$ cat config.mk
export PLATFORM = asap7
export DESIGN_NAME = half_adder_reg
export DESIGN_NICKNAME = d
export VERILOG_FILES = /design/src/rtl/half_adder_pkg.sv /design/src/rtl/ha_cell.sv /design/src/rtl/half_adder_reg.sv
export SDC_FILE = /design/constraint.sdc
export NUM_CORES = 1
export LEC_CHECK = 0
export ABC_AREA = 1
export BUFFER_PORTS_ARGS = -buffer_cell BUFx2_ASAP7_75t_R
export CAP_MARGIN = 20
export CORE_AREA = 1 1 5.1 5.3
export CORNER = BC
export DETAILED_ROUTE_END_ITERATION = 8
export DIE_AREA = 0 0 6.1 6.3
export PLACE_DENSITY = 0.68
export SLEW_MARGIN = 20
export SYNTH_ARGS = -nofsm -noshare
export SYNTH_HDL_FRONTEND = slang
export SYNTH_SLANG_ARGS = --single-unit
$ cat constraint.sdc
# times in ps, capacitances in fF
create_clock -name clk -period 130 [get_ports clk]
set_input_delay 6.5 -clock clk [delete_from_list [all_inputs] [get_ports clk]]
set_output_delay 6.5 -clock clk [all_outputs]
set_load 0.5 [all_outputs]
$ cat src/rtl/half_adder_pkg.sv
// Shared constants and result type for the registered half adder.
// The result struct is the default-width view; wider instances build the same layout locally.
package half_adder_pkg;

   localparam int HA_WIDTH = 1;

   typedef struct packed {
      logic [HA_WIDTH-1:0] sum;
      logic [HA_WIDTH-1:0] carry;
   } ha_result_t;

endpackage

$ cat src/rtl/ha_cell.sv
// Purely combinational bitwise half adder: every bit position is independent, no ripple.
module ha_cell
   import half_adder_pkg::*;
#(
   parameter int WIDTH = HA_WIDTH
) (
   input  logic [WIDTH-1:0] i_a,
   input  logic [WIDTH-1:0] i_b,
   output logic [WIDTH-1:0] o_sum,
   output logic [WIDTH-1:0] o_carry
);

   assign o_sum   = i_a ^ i_b;
   assign o_carry = i_a & i_b;

endmodule

$ cat src/rtl/half_adder_reg.sv
// Registered, valid/ready half adder with a main result register plus a skid register.
// in_ready is taken from the skid occupancy only, so there is no ready path from sink to source.
module half_adder_reg
   import half_adder_pkg::*;
#(
   parameter int WIDTH = HA_WIDTH
) (
   input  logic             clk,
   input  logic             rst_n,
   input  logic [WIDTH-1:0] in0,
   input  logic [WIDTH-1:0] in1,
   input  logic             in_valid,
   output logic             in_ready,
   output logic [WIDTH-1:0] sum,
   output logic [WIDTH-1:0] carry,
   output logic             out_valid,
   input  logic             out_ready
);

   typedef struct packed {
      logic [WIDTH-1:0] sum;
      logic [WIDTH-1:0] carry;
   } res_t;

   logic [WIDTH-1:0] w_sum;
   logic [WIDTH-1:0] w_carry;
   res_t             w_new;
   res_t             r_main;
   res_t             r_skid;
   res_t             w_main_nxt;
   res_t             w_skid_nxt;
   logic             r_main_vld;
   logic             r_skid_vld;
   logic             w_main_vld_nxt;
   logic             w_skid_vld_nxt;
   logic             w_acc;
   logic             w_drain;

   ha_cell #(.WIDTH(WIDTH)) u_cell (
      .i_a     (in0),
      .i_b     (in1),
      .o_sum   (w_sum),
      .o_carry (w_carry)
   );

   assign w_new     = {w_sum, w_carry};
   assign in_ready  = !r_skid_vld;
   assign out_valid = r_main_vld;
   assign sum       = r_main.sum;
   assign carry     = r_main.carry;
   assign w_acc     = in_valid && !r_skid_vld;
   assign w_drain   = r_main_vld && out_ready;

   always_comb begin
      w_main_nxt     = r_main;
      w_skid_nxt     = r_skid;
      w_main_vld_nxt = r_main_vld;
      w_skid_vld_nxt = r_skid_vld;
      if (r_skid_vld) begin
         // Full: nothing can be accepted, a drain promotes the skid entry.
         if (w_drain) begin
            w_main_nxt     = r_skid;
            w_skid_nxt     = '0;
            w_skid_vld_nxt = 1'b0;
         end
      end else if (r_main_vld) begin
         if (w_acc && w_drain) begin
            w_main_nxt = w_new;
         end else if (w_acc) begin
            w_skid_nxt     = w_new;
            w_skid_vld_nxt = 1'b1;
         end else if (w_drain) begin
            w_main_vld_nxt = 1'b0;
         end
      end else if (w_acc) begin
         w_main_nxt     = w_new;
         w_main_vld_nxt = 1'b1;
      end
   end

   always_ff @(posedge clk or negedge rst_n) begin
      if (!rst_n) begin
         r_main     <= '0;
         r_skid     <= '0;
         r_main_vld <= 1'b0;
         r_skid_vld <= 1'b0;
      end else begin
         r_main     <= w_main_nxt;
         r_skid     <= w_skid_nxt;
         r_main_vld <= w_main_vld_nxt;
         r_skid_vld <= w_skid_vld_nxt;
      end
   end

endmodule

==> impl_metrics.env, run 1 <==
export IMPL_rows=15
export IMPL_first_pass_iters=2
export IMPL_stdcell_count=104
export IMPL_syn_cell_area_um2=6.63
export IMPL_cts_setup_buffers=0
export IMPL_die_area_um2=38.4
export IMPL_setup_viol=1
export IMPL_startpoint_type="flip-flop"
export IMPL_n_fill_cell=113
export IMPL_fin_skew_ps=1.16
export IMPL_setup_slack_ps=-1.23
export IMPL_synth_top_area_share_pct=34.3
export IMPL_rr_endpoint="r_skid[0]"
export IMPL_insertion_delay_ps=26
export IMPL_dp_cells=97
export IMPL_layout_drive_gt1_share_pct=45.9
export IMPL_grt_util_all_layers_pct=3.84
export IMPL_diodes=0
export IMPL_cts_tree="done"
export IMPL_viasPerCell=4.36
export IMPL_ff2ff_setup_slack_ps=-1
export IMPL_final_hold_violation_count=0
export IMPL_cts_buffers=3
export IMPL_violations="setup timing"
export IMPL_period_share_pct=101
export IMPL_startpoint="r_skid_vld"
export IMPL_start_util_pct=40.4
export IMPL_grt_pass1_wl_um=177
export IMPL_drt_initial_drc_count=3
export IMPL_h_tree_depth=1
export IMPL_finalWirelength_um=97
export IMPL_die_y_um=6.30
export IMPL_finalCriticalPeriod_ps=131
export IMPL_routedWlPerCell_um=0.933
export IMPL_crit_path_end="r_skid[0]"
export IMPL_maxSlewViolCount=0
export IMPL_syn_avg_cell_area_um2=0.135
export IMPL_cp_end_kind="flip-flop"
export IMPL_ios=10
export IMPL_core_area_um2=16.4
export IMPL_maxCapViolations=0
export IMPL_clock_fmax_ghz=7.62
export IMPL_power_total_uw=297
export IMPL_hold_slack_ps=9.55
export IMPL_worstPathArrival_ps=143
export IMPL_worst_slew_pin_slew_ps=40.4
export IMPL_seq_area_frac_synth_pct=34.3
export IMPL_die_w_um=6.10
export IMPL_crit_type="flip-flop to flip-flop"
export IMPL_required_ps=142
export IMPL_synthToLayoutAreaGrowth_pct=39.3
export IMPL_worst_path_max_fanout=7
export IMPL_maxSlewHeadroom_pct=87.4
export IMPL_cts_root_buf="BUFx2"
export IMPL_synth_area_leaders="DFFASRHQNx1 (34%), NAND2x1 (13%), OAI21x1 (12%)"
export IMPL_rsz0062_at_grt="yes"
export IMPL_yosysWarnings=1
export IMPL_hpwl_um=84.8
export IMPL_clk_pin_slew_worst_paths_ps=9
export IMPL_vdd_ir_drop_max_uv=8390
export IMPL_powerDensity_mw_per_mm2=32200
export IMPL_reg2reg_from="r_skid_vld"
export IMPL_drc_errors=0
export IMPL_ys_seq_elements=6
export IMPL_io_buffers=9
export IMPL_grt_max_degree=8
export IMPL_gp_congestion=0.457
export IMPL_reg2reg_depth=6
export IMPL_cts_sinks=6
export IMPL_netlist_instances=49
export IMPL_synth_area_leader_cell="DFFASRHQNx1"
export IMPL_status="complete, but fails checks"
export IMPL_cts_buffer_depth=2
export IMPL_hp_class="input port to async pin"
export IMPL_vias=453
export IMPL_nets=82
export IMPL_grt_pass1_vias=455
export IMPL_antenna_left=0
export IMPL_p_leak_nw=4.70
export IMPL_globalRouteOverflowTotal=0
export IMPL_ys_types=16
## sequential cells by signal, indices dropped and copies added, names as in the netlist
| signal | flops |
|---|---|
| out_valid | 1 |
| r_skid | 2 |
| carry | 1 |
| sum | 1 |
| r_skid_vld | 1 |
## worst min-delay path by stage
stage	start	to	slack [ps]
global route	rst_n	r_skid_vld	8
global placement	rst_n	sum	9
CTS	rst_n	sum	9
detailed placement	rst_n	sum	10
floorplan	rst_n	carry	-10
finish	rst_n	sum	10
## stage by stage
stage / instance area (um2) / util, % / setup slack (ps) / TNS (ps)
6_report: 9.24 / 56.4 / -1.23 / -1.23
5_1_grt: 9.24 / 56.4 / -5.77 / -14.9
4_1_cts: 9.19 / 56.0 / -1.52 / -1.52
3_5_place_dp: 8.62 / 52.5 / -0.851 / -0.851
3_3_place_gp: 8.62 / 52.5 / 0.249 / 0
2_1_floorplan: 6.82 / - / -2.71 / -3.75
## cell type report
class	instances	area (um2)	share of cell area (%)
multi-input combinational	31	3.56	38.5
sequential	6	2.27	24.6
clock buffer	3	0.219	2.37
timing repair buffer	18	1.44	15.6
tie	6	0.262	2.84
tap	30	0.875	9.46
inverter	10	0.612	6.62
## placed cells by master (no fill, tap or decap)
cell and count:
NAND2x2 6, OA21x2 1, TIEHIx1 6, NAND2x1 9
BUFx2 16, INVx2 2, NAND3x1 1, INVx1 7
OR2x2 1, AO21x1 1, BUFx6f 1, AOI21x1 3
INVx11 1, NOR2x2 2, OAI21x1 7, BUFx3 4
DFFASRHQNx1 6
## power by group
group | switching (mW) | leakage [nW] | internal [mW]
Clock | 0.0233 | 0.130 | 0.0305
Combinational | 0.0905 | 3.90 | 0.0618
Sequential | 0.00788 | 0.671 | 0.0833
Total | 0.122 | 4.70 | 0.176
## repair_timing
| action | 4_1_cts | 5_1_grt |
|---|---|---|
| hold endpoints to repair | 7 | 0 |
| hold buffers | 4 | 0 |
| pin swaps | 1 | 1 |
| gates resized for setup | 1 | 1 |
| setup endpoints to repair | 3 | 3 |
## critical path, stage by stage (launching register included)
cell	delay [ps]
DFFASRHQNx1	41
BUFx6f	20
AOI21x1	13
INVx2	11
NAND2x2	12
NAND2x2	9
NAND2x2	7
## cells by family (layout without fill, tap and decap cells)
logic type             count (synthesis)  after routing  synth area share [%]
AOI/OAI and AO/OA                     12             12                  20.4
buffers and inverters                 11             31                  13.2
DFF                                    6              6                  34.3
and+or+nand+nor                       19             19                  31.4
other                                  1              6                 0.659
## synth_stat cells
cell type	instances
AO21x1	1
AOI21x1	3
BUFx12f	1
DFFASRHQNx1	6
INVx1	7
INVx11	1
INVx2	2
NAND2x1	10
NAND2x2	5
NAND3x1	1
NOR2x1	1
NOR2x2	1
OA21x2	1
OAI21x1	7
OR2x2	1
TIEHIx1	1
## per-layer routing
metal	up-vias	routed length (um)	track usage (%)
M1	192	-	-
M2	230	29	6.62
M3	23	49	7.49
M4	8	10	2.52
M5	0	6	2.29
M6	0	0	0
M7	-	0	0
Power figures use the tool's default switching activity.
==> inputs of run 2 (changes only) <==
- REMOVE_ABC_BUFFERS: unset -> 1
==> run 2 against run 1 <==
The run still ends with setup timing unresolved. Via count increased by 1.1%. Sequential power about the same. Final cell count increased by 1.9%. Fmax decreased by 1.7%. Non-clock buffer count increased by 2. Clock skew decreased by 0.27 ps. Clock power decreased by 1%. Combinational power increased by 3%. Largest power group unchanged.
==> impl_metrics.env, run 2 (synthesized netlist as in run 1, its figures left out) <==
export IMPL_maxSlewHeadroom_pct=87.3
export IMPL_power_switching_uw=122
export IMPL_fin_util_pct=57.1
export IMPL_cts_sinks=6
export IMPL_worstPathArrival_ps=145
export IMPL_vdd_ir_drop_max_uv=8670
export IMPL_status="complete, but fails checks"
export IMPL_die_y_um=6.30
export IMPL_cts_tree="done"
export IMPL_grt_util_all_layers_pct=4.00
export IMPL_p_comb_share_pct=52.1
export IMPL_p_seq_share_pct=30.3
export IMPL_vias=458
export IMPL_layout_drive_gt1_share_pct=46.1
export IMPL_clkPwrFrac_pct=17.6
export IMPL_violations="setup timing"
export IMPL_startpoint_type="flip-flop"
export IMPL_pre_cts_slack_ps=-1.90
export IMPL_insertion_delay_ps=26
export IMPL_p_int_uw=180
export IMPL_core_area_um2=16.4
export IMPL_crit_type="flip-flop to flip-flop"
export IMPL_die_w_um=6.10
export IMPL_grt_pass1_vias=483
export IMPL_placed_area_um2=8.70
export IMPL_finalWirelength_um=105
export IMPL_powerDensity_mw_per_mm2=32200
export IMPL_p_leak_nw=4.82
export IMPL_setup_viol=3
export IMPL_nets=84
export IMPL_drc_errors=0
export IMPL_finalCriticalPeriod_ps=134
export IMPL_clock_fmax_ghz=7.49
export IMPL_maxCapViolations=0
export IMPL_hpwl_um=94.1
export IMPL_maxSlewViolCount=0
export IMPL_fin_skew_ps=0.886
export IMPL_cp_end_kind="flip-flop"
export IMPL_grt_pass1_wl_um=194
export IMPL_viasPerCell=4.32
export IMPL_final_cell_mix="BUFx2 (16), NAND2x1 (9), INVx1 (7), OAI21x1 (7)"
export IMPL_worst_slew_pin_slew_ps=40.6
export IMPL_clk_pin_slew_worst_paths_ps=9
export IMPL_first_pass_iters=2
export IMPL_io_buffers=9
export IMPL_p_sw_share_pct=40.4
export IMPL_rows=15
export IMPL_cts_buffers=3
export IMPL_period_share_pct=103
export IMPL_die_area_um2=38.4
export IMPL_required_ps=142
export IMPL_ios=10
export IMPL_diodes=0
export IMPL_cts_buffer_depth=2
export IMPL_cts_root_buf="BUFx2"
export IMPL_worst_path_max_fanout=7
export IMPL_hp_class="input port to async pin"
export IMPL_start_util_pct=40.4
export IMPL_top_register="r_skid"
export IMPL_globalRouteOverflowTotal=0
export IMPL_h_tree_depth=1
export IMPL_largest_register_ffs=2
export IMPL_rsz0062_at_grt="yes"
export IMPL_final_hold_violation_count=0
export IMPL_routedWlPerCell_um=0.991
export IMPL_layout_commonest_cell="BUFx2"
export IMPL_drt_initial_drc_count=4
export IMPL_setup_slack_ps=-3.53
export IMPL_synthToLayoutAreaGrowth_pct=41.1
export IMPL_design_area_um2=9.36
export IMPL_antenna_left=0
export IMPL_grt_max_degree=8
export IMPL_gp_congestion=0.457
-- run 2: cell count changes in the layout (fill, tap and decap cells not counted) --
cell / before / now
BUFx3: 4 / 6
NOR2x1: 0 / 1
NOR2x2: 2 / 1
-- run 2: path summary, 6_finish.rpt --
check                           start        end  slack [ps]  cells after the start
max reg2reg                r_skid_vld  r_skid[0]          -4                      6
min in group clk             in_valid  out_valid          12                      3
max                        r_skid_vld  r_skid[0]          -4                      6
min                             rst_n        sum          11                      4
min reg2reg                     carry      carry          46                      3
max in group asynchronous       rst_n  r_skid[0]         108                      4
-- run 2: layout make-up --
| cell class | instances | area [um2] |
|---|---|---|
| Clock buffer | 3 | 0.219 |
| Fill cell | 103 | 7.04 |
| Inverter | 10 | 0.612 |
| Multi-Input combinational cell | 31 | 3.50 |
| Sequential cell | 6 | 2.27 |
| Tap cell | 30 | 0.875 |
| Tie cell | 6 | 0.262 |
| Timing Repair Buffer | 20 | 1.62 |
-- run 2: metrics by stage --
| step | power [mW] | instances | TNS (ps) | hold slack (ps) |
|---|---|---|---|---|
| 6_report | 0.301 | 106 | -6.16 | 11.3 |
| 5_1_grt | 0.313 | 106 | -18.2 | 11.4 |
| 4_1_cts | 0.302 | 105 | -3.91 | 9.91 |
| 3_5_place_dp | 0.244 | 98 | -3.31 | 9.74 |
| 3_3_place_gp | 0.242 | 98 | 0 | 9.64 |
| 2_1_floorplan | 0.200 | 53 | -108 | -10.4 |
-- run 2: repair_timing --
item / 4_1_cts / 5_1_grt
hold endpoints to repair: 7 / 0
setup buffers: 0 / 1
hold buffers: 4 / 0
setup endpoints to repair: 3 / 3
gates resized for setup: 1 / 0
-- run 2: power groups by stage --
stage | clock network (mW) | registers [mW] | logic, mW
2_1_floorplan | 0 | 0.102 | 0.0987
6_report | 0.0531 | 0.0914 | 0.157
5_1_grt | 0.0561 | 0.0921 | 0.165
3_5_place_dp | 0 | 0.0927 | 0.151
4_1_cts | 0.0541 | 0.0918 | 0.156
3_3_place_gp | 0 | 0.0926 | 0.150
-- run 2: critical path, stage by stage, from the launching register on --
cell         delay [ps]
DFFASRHQNx1          42
BUFx6f               20
AOI21x1              14
INVx2                11
NAND2x2              12
NAND2x2               9
NAND2x2               7
-- run 2: per-layer routing --
layer / track usage [%] / routed length, um / up-vias
M1: - / - / 196
M2: 7.20 / 32 / 243
M3: 8.62 / 62 / 13
M4: 2.41 / 8 / 6
M5: 1.20 / 2 / 0
M6: 0 / 0 / 0
M7: 0 / 0 / -
==> inputs of run 3 (changes only) <==
- CAP_MARGIN: 20 -> unset
- CELL_PAD_IN_SITES_DETAIL_PLACEMENT: unset -> 0
- CELL_PAD_IN_SITES_GLOBAL_PLACEMENT: unset -> 1
- CORE_AREA: 1 1 5.1 5.3 -> unset
- CORE_ASPECT_RATIO: unset -> 1.1
- CORE_MARGIN: unset -> 1
- CORE_UTILIZATION: unset -> 37
- DIE_AREA: 0 0 6.1 6.3 -> unset
- GPL_TIMING_DRIVEN: unset -> 0
- PLACE_DENSITY: 0.68 -> 0.76
==> run 3 against run 2 <==
The run still ends with setup timing unresolved. Sequential share of layout area is 0.075 points lower. Clock-buffer cell count is the same. Critical path depth did not move. Flip-flop and latch count unchanged. Clock power is 2% higher. Register-to-register slack improved by 3 ps.
==> impl_metrics.env, run 3 (synthesized netlist as in run 1, its figures left out) <==
export IMPL_startpoint_type="flip-flop"
export IMPL_setup_slack_ps=-1.00
export IMPL_diodes=0
export IMPL_grt_pass1_wl_um=189
export IMPL_hpwl_um=79.8
export IMPL_powerDensity_mw_per_mm2=32000
export IMPL_power_switching_uw=121
export IMPL_layout_commonest_cell="BUFx2"
export IMPL_viasPerCell=4.30
export IMPL_final_hold_violation_count=0
export IMPL_crit_top_cell="NAND2x2"
export IMPL_cts_sinks=6
export IMPL_routedWlPerCell_um=0.935
export IMPL_rsz0062_at_grt="yes"
export IMPL_clk_pin_slew_worst_paths_ps=9
export IMPL_drc_errors=0
export IMPL_cp_end_kind="flip-flop"
export IMPL_globalRouteOverflowTotal=0
export IMPL_nets=83
export IMPL_rows=16
export IMPL_setup_viol=2
export IMPL_vias=460
export IMPL_design_area_um2=9.39
export IMPL_maxCapViolations=0
export IMPL_p_leak_nw=4.86
export IMPL_worst_slew_pin_slew_ps=41.0
export IMPL_vdd_ir_drop_max_uv=7500
export IMPL_ios=10
export IMPL_maxSlewHeadroom_pct=87.2
export IMPL_final_cell_mix="BUFx2 (16), NAND2x1 (9), INVx1 (7), OAI21x1 (7)"
export IMPL_insertion_delay_ps=26
export IMPL_die_area_um2=38.9
export IMPL_die_w_um=6.04
export IMPL_p_int_uw=179
export IMPL_crit_type="flip-flop to flip-flop"
export IMPL_p_sw_share_pct=40.4
export IMPL_maxSlewViolCount=0
export IMPL_period_share_pct=101
export IMPL_top_register="r_skid"
export IMPL_setup_tns_ps=-1.33
export IMPL_stdcell_count=107
export IMPL_grt_pass1_vias=453
export IMPL_p_seq_share_pct=30.5
export IMPL_grt_max_degree=8
export IMPL_io_buffers=9
export IMPL_largest_register_ffs=2
export IMPL_required_ps=142
export IMPL_die_y_um=6.44
export IMPL_cts_tree="done"
export IMPL_crit_slowest_cell="DFFASRHQNx1"
export IMPL_path_cells="BUFx6f > AOI21x1 > INVx2 > NAND2x2 > NAND2x2 > NAND2x2"
export IMPL_cts_buffer_depth=2
export IMPL_grt_util_all_layers_pct=3.87
export IMPL_clkPwrFrac_pct=18.1
export IMPL_core_area_um2=17.3
export IMPL_cts_root_buf="BUFx2"
export IMPL_clock_fmax_ghz=7.63
export IMPL_worst_path_max_fanout=6
export IMPL_fin_util_pct=54.4
export IMPL_fin_skew_ps=0.857
export IMPL_hp_class="input port to async pin"
export IMPL_first_pass_iters=2
export IMPL_cts_buffers=3
export IMPL_critPathMaxStageDelay_ps=41
export IMPL_p_comb_share_pct=51.4
export IMPL_n_fill_cell=102
export IMPL_placed_area_um2=8.18
export IMPL_status="complete, but fails checks"
export IMPL_synthToLayoutAreaGrowth_pct=41.5
export IMPL_power_total_uw=301
export IMPL_worstPathArrival_ps=143
export IMPL_violations="setup timing"
export IMPL_gp_congestion=0.457
export IMPL_dp_cells=94
export IMPL_antenna_left=0
export IMPL_drt_initial_drc_count=13
export IMPL_finalWirelength_um=100
export IMPL_h_tree_depth=1
export IMPL_hold_slack_ps=10.1
export IMPL_multi_input_area_um2=3.50
export IMPL_finalCriticalPeriod_ps=131
export IMPL_start_util_pct=38.4
export IMPL_layout_drive_gt1_share_pct=45.3
export IMPL_pre_cts_slack_ps=-35.5
export IMPL_regArea_um2=2.27
run 3: cell count changes in the layout (fill, tap and decap cells not counted):
cell	delta
BUFx3	-2
BUFx6f	+1
run 3: final cells by class:
| type | count | area share, % |
|---|---|---|
| multi-input cells | 31 | 37.3 |
| flip-flops and latches | 6 | 24.2 |
| repair buffers | 19 | 16.9 |
| well taps | 32 | 9.94 |
| inverters | 10 | 6.52 |
| tie cells | 6 | 2.80 |
| clock buffers | 3 | 2.33 |
run 3: routing by layer:
metal | global-route usage [%] | routed length (um)
M2 | 8.43 | 34
M3 | 7.07 | 51
M4 | 0.674 | 7
M5 | 2.98 | 6
M6 | 0 | 0
M7 | 0 | 0
run 3: timing repair:
| item | in CTS | in global routing |
|---|---|---|
| gates resized for setup | 3 | 0 |
| endpoints found under the hold margin | 7 | 0 |
| pin swaps | 3 | 1 |
| hold buffers | 4 | 0 |
| setup buffers | 6 | 0 |
| endpoints found under the setup margin | 7 | 3 |
run 3: power by group through the flow:
| stage | clock network (mW) | logic [mW] | registers [mW] |
|---|---|---|---|
| after floorplan | 0 | 0.0987 | 0.102 |
| after global placement | 0 | 0.124 | 0.103 |
| after detailed placement | 0 | 0.124 | 0.103 |
| after CTS | 0.0548 | 0.156 | 0.0916 |
| after global routing | 0.0582 | 0.164 | 0.0923 |
| final | 0.0543 | 0.155 | 0.0917 |
run 3: worst paths after layout:
check | from | to | slack, ps | cells past startpoint
worst max-delay path | r_skid_vld | r_skid[0] | -1 | 6
worst min-delay path | rst_n | sum | 10 | 4
worst max register to register | r_skid_vld | r_skid[0] | -1 | 6
worst min register to register | r_skid[1] | r_skid[1] | 45 | 3
max in group asynchronous | rst_n | r_skid[1] | 108 | 4
min in group clk | in1 | r_skid[1] | 11 | 4
run 3: critical path, delay by kind of cell, from the launching register on:
kind | cells | cell delay (ps)
AO/OA/AOI/OAI | 1 | 14
AND/OR/NAND/NOR | 3 | 28
buffers and inverters | 2 | 31
flip-flops | 1 | 41
